===== src/rtl/simplebus_ram_bridge.sv =====
// Bridges a single-outstanding valid/ready memory request onto the 64-bit RAM helper's
// word-indexed read/write ports, sequencing its one-cycle read latency.
`timescale 1ns/1ps
module simplebus_ram_bridge #(
    parameter int                ADDR_W    = 32,
    parameter logic [ADDR_W-1:0] RAM_BASE  = 32'h8000_0000,
    parameter logic [ADDR_W-1:0] RAM_BYTES = 32'h0800_0000
) (
    input  logic              clk,
    input  logic              reset,
    input  logic              req_valid,
    output logic              req_ready,
    input  logic [ADDR_W-1:0] req_addr,
    input  logic              req_cmd,
    input  logic [7:0]        req_wmask,
    input  logic [63:0]       req_wdata,
    output logic              resp_valid,
    input  logic              resp_ready,
    output logic [63:0]       resp_rdata,
    output logic              resp_err,
    output logic              resp_cmd,
    output logic [63:0]       ram_rIdx,
    input  logic [63:0]       ram_rdata,
    output logic [63:0]       ram_wIdx,
    output logic [63:0]       ram_wdata,
    output logic [63:0]       ram_wmask,
    output logic              ram_wen
);

    typedef enum logic [2:0] {IDLE, RD, CAP, WR, RESP} state_t;

    state_t state, next_state;

    // One extra bit so BASE+BYTES at the top of the address space cannot wrap.
    localparam logic [ADDR_W:0] BASE_EXT  = {1'b0, RAM_BASE};
    localparam logic [ADDR_W:0] LIMIT_EXT = {1'b0, RAM_BASE} + {1'b0, RAM_BYTES};

    logic              fire;
    logic              in_range;
    logic [ADDR_W-1:0] offset;
    logic [63:0]       index;
    logic [63:0]       wmask_bits;
    logic              unused_low;

    assign fire       = req_valid & req_ready;
    assign in_range   = ({1'b0, req_addr} >= BASE_EXT) && ({1'b0, req_addr} < LIMIT_EXT);
    assign offset     = req_addr - RAM_BASE;
    assign index      = 64'(offset[ADDR_W-1:3]);
    assign unused_low = ^offset[2:0];

    always_comb begin
        wmask_bits = '0;
        for (int i = 0; i < 8; i++) begin
            wmask_bits[8*i +: 8] = {8{req_wmask[i]}};
        end
    end

    always_ff @(posedge clk) begin
        if (reset) begin
            state <= IDLE;
        end else begin
            state <= next_state;
        end
    end

    always_comb begin
        next_state = state;
        req_ready  = 1'b0;
        resp_valid = 1'b0;
        ram_wen    = 1'b0;
        case (state)
            IDLE: begin
                req_ready = 1'b1;
                if (req_valid) begin
                    if (!in_range) begin
                        next_state = RESP;
                    end else if (req_cmd) begin
                        next_state = WR;
                    end else begin
                        next_state = RD;
                    end
                end
            end
            RD:   next_state = CAP;
            CAP:  next_state = RESP;
            WR: begin
                ram_wen    = 1'b1;
                next_state = RESP;
            end
            RESP: begin
                resp_valid = 1'b1;
                if (resp_ready) begin
                    next_state = IDLE;
                end
            end
            default: next_state = IDLE;
        endcase
    end

    // Helper-side outputs are loaded at the fire edge so they are already valid in RD/WR.
    always_ff @(posedge clk) begin
        if (reset) begin
            resp_rdata <= '0;
            resp_err   <= 1'b0;
            resp_cmd   <= 1'b0;
            ram_rIdx   <= '0;
            ram_wIdx   <= '0;
            ram_wdata  <= '0;
            ram_wmask  <= '0;
        end else begin
            if (fire) begin
                resp_cmd   <= req_cmd;
                resp_err   <= ~in_range;
                resp_rdata <= '0;
                if (in_range && !req_cmd) begin
                    ram_rIdx <= index;
                end
                if (in_range && req_cmd) begin
                    ram_wIdx  <= index;
                    ram_wdata <= req_wdata;
                    ram_wmask <= wmask_bits;
                end
            end
            if (state == CAP) begin
                resp_rdata <= ram_rdata;
            end
        end
    end

endmodule

===== config.mk =====
export PLATFORM = asap7
export DESIGN_NAME = simplebus_ram_bridge
export DESIGN_NICKNAME = d
export VERILOG_FILES = /design/src/rtl/simplebus_ram_bridge.sv
export SDC_FILE = /design/constraint.sdc
export NUM_CORES = 1
export LEC_CHECK = 0
export ABC_AREA = 1
export ABC_CLOCK_PERIOD_IN_PS = 590
export BUFFER_PORTS_ARGS = -buffer_cell BUFx2_ASAP7_75t_R
export CAP_MARGIN = 20
export CORE_ASPECT_RATIO = 1.75
export CORE_MARGIN = 2.5
export CORE_UTILIZATION = 35
export CORNER = WC
export CTS_CLUSTER_DIAMETER = 25
export DETAILED_ROUTE_END_ITERATION = 12
export GPL_TIMING_DRIVEN = 0
export HOLD_SLACK_MARGIN = 3.0
export PLACE_DENSITY = 0.59
export SYNTH_ARGS = -nofsm -noshare
export SYNTH_HDL_FRONTEND = slang
export SYNTH_SLANG_ARGS = --single-unit

===== constraint.sdc =====
# times in ps, capacitances in fF
create_clock -name clk -period 590 [get_ports clk]
set_input_delay 59 -clock clk [delete_from_list [all_inputs] [get_ports clk]]
set_output_delay 59 -clock clk [all_outputs]
set_load 2 [all_outputs]

==> results.md, run 1 <==
Outcome:
- The run finished with clean final reports.

Detailed routing:
- In this run, the number of DRC markers left after iteration 0 of detailed routing was 93.
- The detailed-routed wire length on M4 is about 970 um.
- The M2 wire length is 1.73 mm.
- The average detailed-routed wire length per instance is roughly 2.4 um.
- The number of design rule violations left after detail routing is 0.
- The vias after detailed routing is approximately 12000.
- The routed length on M3 is about 2.1 mm.
- The mean number of vias per cell is between 5 and 6.
- For this run, the detailed router's first-pass iteration total came to 4.
- The count of nets left with antenna violations after detail routing is 0.
- The wire length reported by the detailed router is between 5 and 6 mm.

Logic synthesis:
- The number of library cell types mapped by synthesis is 23.
- The netlist area before placement is about 150 um^2.
- The share of synthesized area in the top cell type comes to 0.379.
- Synthesis handed over a netlist of between 1000 and 1500 instances.
- Among all flip-flop cells after synthesis, the most frequent one is DFFHQNx1.
- A synthesized cell averages 0.126 um^2.
- The share of the Yosys chip area taken by registers is 0.379.
- Of all flip-flops after synthesis, the portion carrying an async set or reset was 0.
- The flop and latch count out of synthesis is 199.
- Yosys attributes the largest share of cell area to DFFHQNx1 (38%), NAND3x1 (13%), AOI21x1 (9.3%).
- The most common cell in the synthesized netlist is INVx1.
- The synthesis warning total is 1.
- The most area-hungry cell type in the Yosys netlist is DFFHQNx1.
- The commonest cells after synthesis are INVx1 (205), DFFHQNx1 (199), BUFx2 (191), AOI21x1 (122), NAND3x1 (122).

Setup path:
- The most critical setup path has its endpoint at ram_wIdx[4].
- The endpoint identified for the worst register-to-register timing path is ram_wIdx[4].
- The worst setup path is launched from a register.
- The most critical setup path has its startpoint at state[2].
- STA puts the critical path data required time at slightly below 700 ps.
- Among all stages on the critical path, the largest delay is contributed by DFFHQNx1.
- The endpoint class of the critical path is a register.
- The delay of the slowest cell on the worst path is 114 ps.
- Counting cells, the worst reg-to-reg path comes to 7.
- The number of buffers and inverters on the critical path is 3.
- The critical setup path kind is register to register.
- The cell family contributing the most delay on the critical path is buffers and inverters.
- The logic depth of the worst setup path including buffers is 7.
- The worst register-to-register path begins at state[2].
- Data on the critical path arrives at its endpoint at 532 ps.
- Along the worst path, the maximum fanout reaches 10.
- The register-to-register setup slack is 146 ps.
- The signal on the critical path passes through NAND3x2 -> NOR2x1 -> INVx2 -> BUFx4f -> BUFx3 -> OAI21x1 -> AOI21x1.

Clocking:
- TritonCTS built the clock tree.
- Clock tree synthesis inserted a total of 17 buffers.
- The number of setup buffers added after CTS is 0.
- In this run the deepest clock path goes through 2 buffers.
- The library cell used as clock root buffer is BUFx8.
- The tree built by TritonCTS fans out to roughly 200 sinks.
- Clock-pin slew was measured on the worst setup and hold paths at roughly 21 ps.
- The clock reaches the later pin of the worst-skew pair after ~110 ps.
- The number of H-tree levels is 4.
- In this run, post-CTS repair resized a total of 0 instances.

Layout:
- In the final design database the tool counted 2083 nets.
- The area added between synthesis and finish is 40.0%.
- The finished cells cover 214 um^2.
- In the final layout, flip-flops and latches occupy about 58 um^2.
- The fraction of layout cells with a size suffix above 1 is 0.482.
- Fill cells in the final layout number about 2200.
- The final core utilization is 0.498.
- The number of antenna diodes in the final layout is 0.
- The area of the multi-input gates is approximately 70 um^2.

STA:
- The routed design could run at a clock period as short as approximately 440 ps.
- The post-route setup TNS is 0 ps.
- The final max-slew violation count is 0.
- The share of the clock period used by the worst path after layout is 0.752.
- In this run the tightest slew margin relative to its limit is 0.634.
- Setup repair after global routing left no endpoint under its margin.
- Setup violations remaining at the end of the flow were counted as 0.
- The highest clock rate is approximately 2300 MHz.
- The final number of hold-violating endpoints is 0.
- At the pin with the least slew margin, the transition time is about 120 ps.
- Between clock sinks in the finished design, the worst skew comes to around 8.5 ps.

Power and ir drop:
- The cell leakage power is just under 3 uW.
- Dividing total power by cell area gives a power density of roughly 3400 mW/mm^2.
- VDD sags by at most around 2100 uV.

Floorplanning:
- The placeable core region is between 400 and 500 um^2.
- Pin placement for this block handled about 500 I/O pins.
- From left edge to right edge, the die measures 20.8 um.
- The starting density of the core is 0.356.
- The die boundary height is about 33 um.
- Row generation in the floorplan step produced 101 rows.
- The die area is between 600 and 700 um^2.

Placed design:
- The number of buffers added on ports is roughly 420.
- The estimated wirelength of the detail-placed design is 4.23 mm.
- The total cell area at the placement stage is around 190 um^2.
- Routability-driven placement finished with a final weighted congestion of 0.550.

Min path:
- The tightest min-delay check is of the primary input to register type.

Global routing:
- The first global-routing pass estimated 7.34 mm of wire.
- The via count of the first global-routing pass is ~12000.
- The overall overflow remaining after global route is 0.
- The all-layer global routing usage is 0.0866.
- The largest net degree at the start of global routing is 20.

Job:
- Max-cap violations in this run came to 0.
through the flow:
stage,worst slack (ps),hold WS [ps],instances,total power (uW)
detailed placement,150,81.0,1909,413
global route,130,3.28,2125,753
global placement,155,79.6,1909,413
CTS,147,3.21,2115,738
floorplan,199,76.0,1283,383
finish,146,6.52,2125,733
sequential cells by signal, indices dropped and copies added, names as in the netlist:
| name | count |
|---|---|
| ram_wmask | 8 |
| state | 3 |
| ram_wdata | 64 |
| ram_rIdx | 29 |
| resp_cmd | 1 |
| resp_err | 1 |
| ram_wIdx | 29 |
| resp_rdata | 64 |
how the worst min path moves through the flow:
stage	startpoint	end	depth (start not counted)	slack [ps]
4_1_cts	req_wmask[1]	ram_wmask[15]	4	3
6_report	ram_rdata[30]	resp_rdata[30]	4	7
3_3_place_gp	ram_rIdx[26]	ram_rIdx[26]	1	80
5_1_grt	req_wdata[48]	ram_wdata[48]	4	3
2_1_floorplan	req_wdata[0]	ram_wdata[0]	2	76
3_5_place_dp	ram_rIdx[25]	ram_rIdx[25]	1	81
power by group:
| part | switching (uW) | leakage, uW | internal, uW |
|---|---|---|---|
| sequential | 0.826 | 0.499 | 317 |
| clock | 144 | 0.149 | 169 |
| combinational | 59.2 | 2.31 | 39.7 |
| total | 204 | 2.96 | 526 |
layer usage:
layer,track usage,part of all wire
M7,0,0
M6,0,0
M5,0.0251,0.043
M4,0.0758,0.19
M3,0.159,0.42
M2,0.169,0.34
worst register-to-register path, stage delays in order (launching register included):
cell	delay, ps
DFFHQNx1	114
NAND3x2	60
NOR2x1	39
INVx2	37
BUFx4f	54
BUFx3	63
OAI21x1	31
AOI21x1	20
what timing repair did:
action,in CTS,in global routing
endpoints found under the setup margin,0,0
hold buffers,174,10
endpoints found under the hold margin,185,10
kinds of logic (layout without fill, tap and decap cells):
group,after synthesis,count (layout),synth area share
AO/OA/AOI/OAI,316,316,0.236
buffers and inverters,420,1060,0.163
flip-flops,199,199,0.379
other,1,70,0.000286
AND/OR/NAND/NOR,278,278,0.221
layout by cell type (no fill, tap or decap), drive strengths merged:
master,count
OA211,1
OR4,1
BUF,839
DFFHQN,199
NAND3,123
INV,216
AOI21,122
NOR3,3
OA21,67
NOR2,70
AND2,1
TIELO,70
OAI21,121
AOI211,5
AND4,1
CKINVDC,5
NAND2,69
AND3,10
layout make-up:
type                    instances  share of cell area
plain buffers                 212              0.0738
repair buffers                608               0.207
well taps                     202              0.0275
tie cells                      70              0.0143
multi-input cells             594               0.327
clock buffers                  19              0.0256
inverters                     208              0.0427
clock inverters                13              0.0117
flip-flops and latches        199               0.271
(Power assumes the default switching activity.)
==> run 2, diff against run 1 <==
ABC_CLOCK_PERIOD_IN_PS = 359   (was 590)
PLACE_DENSITY = 0.61   (was 0.59)
clock period = 359 ps   (was 590 ps; I/O delays follow)
==> results.md, run 2 (same netlist as run 1, synthesis figures left out) <==
Setup path:
- The critical path goes through NAND3x2 -> NOR2x2 -> BUFx6f -> BUFx12f -> BUFx6f -> NAND3x1 -> AOI21x1.
- The origin of the critical flop-to-flop path is state[2].
- On the critical path the largest part of the delay comes from simple AND/OR/NAND/NOR gates.
- The worst setup path is captured at a register.
- The biggest fanout along the worst timing path is 11.
- The required arrival time at the worst endpoint is ~460 ps.
- The slowest stage cell on the critical path is DFFHQNx1.
- The launching element type of the critical path is a register.
- The register-to-register setup slack is -30 ps.
- The delay of the slowest cell on the worst path is roughly 110 ps.
- The signal arrival time at the worst endpoint is 493 ps.
- The worst reg2reg path endpoint is ram_wdata[37].
- The critical setup path kind is register to register.
- Measured in cells, the most critical reg-to-reg path has a length of 7.
- The cell occurring most often along the worst timing path is BUFx6f.
- The number of buffers and inverters on the critical path is 3.

Clocking:
- The clock tree from TritonCTS is built.
- The clock transition at the registers of the reported paths is 21 ps.
- The clock sink count is slightly below 200.
- Counting the buffers created by CTS gives 17.
- The tree is rooted in a BUFx8.
- The number of H-tree levels is 4.
- The latest clock arrival within the worst-skew pair is between 100 and 150 ps.
- Counting along the longest clock path gives a buffer depth of 2.

Power and ir drop:
- The worst ir drop on vdd is ~3500 uV.
- The total power after layout is approximately 1300 uW.
- The cell leakage power is 3.42 uW.
- Dividing total power by cell area gives a power density of between 5000 and 6000 mW/mm^2.

STA:
- After layout, the minimum clock period comes to a little under 400 ps.
- The share of the clock period used by the worst path after layout is 1.08.
- After layout, the worst setup slack is -29.6 ps.
- The final max-slew violation count was 0.
- The final number of hold-violating endpoints is 0.
- For the pin with the worst max-slew slack, the measured transition is 118 ps.
- The worst slack on hold paths is 7.49 ps.
- For this run, the top clock speed supported by timing is 2570 MHz.
- The number of setup violations in the final report is between 150 and 200.
- On the final layout, the worst clock skew is 12.9 ps.
- Setup repair after global routing could not meet its margin everywhere.
- The worst slew margin relative to its limit is 0.630.

Global routing:
- The global-route wire length before repair is roughly 7.6 mm.
- The via count of the first global-routing pass is 12727.
- The all-layer global routing usage is 0.0891.
- The largest net degree at the start of global routing is 19.
- The overall overflow remaining after global route is 0.

Floorplanning:
- The number of primary I/O pins is roughly 500.
- The die boundary height is between 30 and 40 um.
- For this configuration, the core starts out at a cell density of 0.356.
- Row generation in the floorplan step produced approximately 100 rows.
- The x dimension of the die is approximately 21 um.
- The floorplan step defined a core boundary enclosing approximately 430 um^2.
- The die area is 680 um^2.

Layout:
- The number of nets in the layout is between 2000 and 2500.
- The count of antenna diodes in the layout is 0.
- Summing all multi-input logic gate instances after layout gives between 70 and 80 um^2.
- The sequential cell area is 58.0 um^2.
- After filler insertion, the fill cell instance count of the layout stands at roughly 2200.
- The largest registers in the layout are ram_wdata (64), resp_rdata (64).
- The post-route standard cell area excluding fillers is around 240 um^2.
- The library cells used most frequently in the layout, excluding fill and tap cells, are BUFx2 (954), DFFHQNx1 (199), INVx1 (196), AOI21x1 (122), OAI21x1 (121).
- The final core utilization is 0.553.
- The most common cell after layout, fill and taps aside is BUFx2.
- The fraction of layout cells with a size suffix above 1 is 0.538.
- The area added between synthesis and finish is 55.2%.

Detailed routing:
- The count of nets left with antenna violations after detail routing is 0.
- The wire length reported by the detailed router is 5.28 mm.
- The first detailed-routing pass took 6 iterations.
- In this run, the number of DRC markers left after iteration 0 of detailed routing was around 130.
- The mean number of vias per cell is roughly 5.8.
- The average detailed-routed wire length per instance is ~2.3 um.
- The number of design rule violations left after detail routing is 0.
- For this block, the via count after detailed routing is around 13000.

Min path:
- For hold timing, the worst endpoint is resp_rdata[45].
- The cell depth of the worst min-delay path is 5.
- The origin of the worst min-delay path is ram_rdata[45].
- The type of the most critical hold path is primary input to register.

Placed design:
- The total cell area at the placement stage is 194 um^2.
- The congestion estimate from routability-driven global placement came to between 0.5 and 0.6.
- The worst slack at placement is -60.9 ps.
- The HPWL after detailed placement is 4.18 mm.
- The number of buffers added on ports is ~420.

Job:
- The tool flagged a number of max-cap violations equal to 0.

Outcome:
- The flow ran to the end, but the final reports show violations.
- The checks that failed: setup timing.
run 2: where the power goes:
| part | internal [uW] | switching, uW |
|---|---|---|
| clock | 341 | 229 |
| sequential | 521 | 1.27 |
| combinational | 112 | 113 |
run 2: layout make-up:
class / instances / area share
multi-input combinational: 594 / 0.297
tie: 70 / 0.0129
clock inverter: 9 / 0.00896
tap: 202 / 0.0248
timing repair buffer: 818 / 0.262
buffer: 208 / 0.0826
sequential: 199 / 0.244
clock buffer: 21 / 0.0287
inverter: 208 / 0.0393
run 2: how the worst max path moves through the flow:
stage	endpoint	depth (start not counted)	start	slack, ps
floorplan	resp_rdata[49]	6	state[1]	-9
CTS	ram_wdata[56]	7	state[2]	-27
global route	ram_wen	4	state[0]	-42
finish	ram_wdata[37]	7	state[2]	-30
detailed placement	ram_wdata[56]	7	state[2]	-61
global placement	ram_wIdx[7]	7	state[2]	-56
run 2: worst reg2reg max path: stages (launching register included):
cell and delay (ps):
DFFHQNx1 109, NAND3x2 56, NOR2x2 36, BUFx6f 35
BUFx12f 33, BUFx6f 48, NAND3x1 35, AOI21x1 21
run 2: metal layers:
| layer | GRT usage | wire length, um | vias to the layer above |
|---|---|---|---|
| M1 | - | - | 5422 |
| M2 | 0.173 | 1770 | 7001 |
| M3 | 0.171 | 2350 | 911 |
| M4 | 0.0695 | 954 | 161 |
| M5 | 0.0249 | 207 | 0 |
| M6 | 0 | 0 | 0 |
| M7 | 0 | 0 | - |
run 2: metrics by stage:
step | std cells | setup TNS (ps)
3_5_place_dp | 1909 | -7891
2_1_floorplan | 1283 | -875
5_1_grt | 2329 | -5833
6_report | 2329 | -3492
3_3_place_gp | 1909 | -7238
4_1_cts | 2298 | -3421
run 2: what timing repair did:
action | in CTS | in global routing
endpoints found under the hold margin | 193 | 14
setup buffers | 9 | 13
hold buffers | 349 | 14
pin swaps | 14 | 20
endpoints found under the setup margin | 243 | 230
gates resized for setup | 87 | 63
gates cloned | 2 | 7
==> run 3, diff against run 2 <==
SKIP_LAST_GASP = 1   (was default)
==> results.md, run 3 (same netlist as run 1, synthesis figures left out) <==
Outcome:
- The checks that failed: setup timing.
- The run finished, with violations left.

Setup path:
- The biggest fanout along the worst timing path is 10.
- The required arrival time at the worst endpoint is 449 ps.
- The signal arrival time at the worst endpoint is 478 ps.
- STA classifies the critical path endpoint as a register.
- The worst register-to-register path begins at state[2].
- In this run the register-to-register setup slack is -29 ps.
- Tracing the worst setup path back leads to its startpoint at state[2].
- STA classifies the critical path startpoint as a register.
- The critical setup path kind is register to register.

STA:
- The final number of hold-violating endpoints is 0.
- The post-route setup TNS is -3834 ps.
- The shortest period the worst path allows is 388 ps.
- Setup repair after global routing could not meet its margin everywhere.
- The clock arrives with 13.9 ps of skew.
- The share of the clock period used by the worst path after layout is 1.08.
- Headroom to the max-slew limit came out at 0.645.
- Derived from the worst setup path, the maximum achievable clock frequency is 2570 MHz.
- The final max-slew violation count is 0.
- The number of setup violations in the final report is around 220.
- The setup slack after layout is -29.4 ps.
- At the pin with the least slew margin, the transition time is around 110 ps.

Detailed routing:
- The vias after detailed routing is 13401.
- The first detailed-routing pass took 4 iterations.
- The count of nets left with antenna violations after detail routing is 0.
- In the routed layout, each cell is associated on average with a via count of ~5.8.
- After detailed routing, the number of remaining DRC violations is 0.
- The routed design has about 5.3 mm of wire.
- The average detailed-routed wire length per instance is ~2.3 um.
- For this block, the initial DRC count from the detailed router was approximately 120.

Floorplanning:
- The placeable core region is around 430 um^2.
- The starting density of the core is 0.356.
- The die boundary height is approximately 33 um.
- The row count is about 100.
- The x dimension of the die is roughly 21 um.
- The die area is 680 um^2.
- For this design the top-level I/O count stands at approximately 500.

Layout:
- Summing all multi-input logic gate instances after layout gives 70.3 um^2.
- The most common cell after layout, fill and taps aside is BUFx2.
- The count of antenna diodes in the layout is 0.
- Across the whole layout, storage elements account for between 50 and 60 um^2.
- The area added between synthesis and finish is 53.8%.
- After the flow finishes, the layout carries non-filler instances totaling approximately 2300.
- After filler insertion, the fill cell instance count of the layout stands at approximately 2300.
- At the end of the flow, the number of nets in the layout was ~2300.
- In the final layout, the share of cells above drive strength 1 is 0.533.
- The largest registers in the layout are ram_wdata (64), resp_rdata (64).
- The library cells used most frequently in the layout, excluding fill and tap cells, are BUFx2 (955), INVx1 (203), DFFHQNx1 (199), AOI21x1 (122).

Power and ir drop:
- For this design the static power due to leakage is 3.36 uW.
- The power per unit of standard cell area is about 5600 mW/mm^2.
- The worst ir drop on vdd is 3470 uV.

Global routing:
- Summed over all layers, the global routing overflow is 0.
- The largest net degree at the start of global routing is 19.
- The via count of the first global-routing pass is about 13000.
- The global-route wire length before repair is 7.57 mm.
- The all-layer global routing usage is 0.0891.

Clocking:
- The latest clock arrival within the worst-skew pair is 120 ps.
- The clock sink count is 199.
- The TritonCTS buffer count is 17.
- The longest clock path from root to sink contains 2 buffers.
- CTS placed an instance of BUFx8 at the clock tree root.
- TritonCTS built the clock tree.
- The clock transition at the registers of the reported paths is 24 ps.
- In this run the number of H-tree levels came out at 4.

Placed design:
- The weighted congestion reported at the end of routability-driven placement is between 0.5 and 0.6.
- The cell count after placement is 1909.
- Input and output buffers added on the ports amount to 424.
- The worst slack at placement is -60.9 ps.
- Summed over all nets, the half-perimeter wirelength after detailed placement is approximately 4.2 mm.

Job:
- Across the run, the number of max-cap violations was 0.

Min path:
- The origin of the worst min-delay path is req_wdata[19].
- The type of the most critical hold path is primary input to register.
[run 3: metal layers]
layer | vias up | global-route usage | routed length (um)
M7 | - | 0 | 0
M6 | 0 | 0 | 0
M5 | 0 | 0.0249 | 206
M4 | 157 | 0.0695 | 941
M3 | 887 | 0.171 | 2330
M2 | 6943 | 0.173 | 1780
M1 | 5414 | - | -
[run 3: final cells by class]
cell class                 instances  area share
timing repair buffer             812       0.259
tap                              202      0.0250
buffer                           209      0.0806
inverter                         208      0.0393
tie                               70      0.0130
clock inverter                     9     0.00904
sequential                       199       0.246
multi-input combinational        594       0.298
clock buffer                      21      0.0290
[run 3: critical path, stage by stage, from the launching register on]
cell and delay, ps:
DFFHQNx1 109, NAND3x2 58, NOR2x2 36, INVx4 34, BUFx12f 37, BUFx6f 37
OAI21x1 20, AOI21x1 19
[run 3: stage by stage]
step | cell area, um^2 | utilization | hold slack (ps) | power [uW]
4_1_cts | 232 | 0.539 | 3.04 | 1300
2_1_floorplan | 157 | - | 52.9 | 630
6_report | 235 | 0.548 | 6.43 | 1310
3_3_place_gp | 194 | 0.450 | 79.4 | 679
5_1_grt | 235 | 0.548 | 2.25 | 1340
3_5_place_dp | 194 | 0.450 | 80.5 | 679
[run 3: timing repair]
item | in CTS | in global routing
pin swaps | 5 | 13
cloned | 2 | 6
hold endpoints to repair | 193 | 13
resized for setup | 75 | 42
endpoints found under the setup margin | 243 | 247
hold buffers | 349 | 13
setup buffers | 9 | 9
[run 3: report_power, final]
part	switching [uW]	internal, uW
clock	229	341
combinational	110	104
sequential	1.25	521
total	340	966
[run 3: final timing paths]
check                                endpoint  depth (start not counted)
worst max register to register   ram_wdata[9]                          7
worst min register to register   ram_rIdx[27]                          1
worst max-delay path             ram_wdata[9]                          7
worst min-delay path            ram_wdata[19]                          5
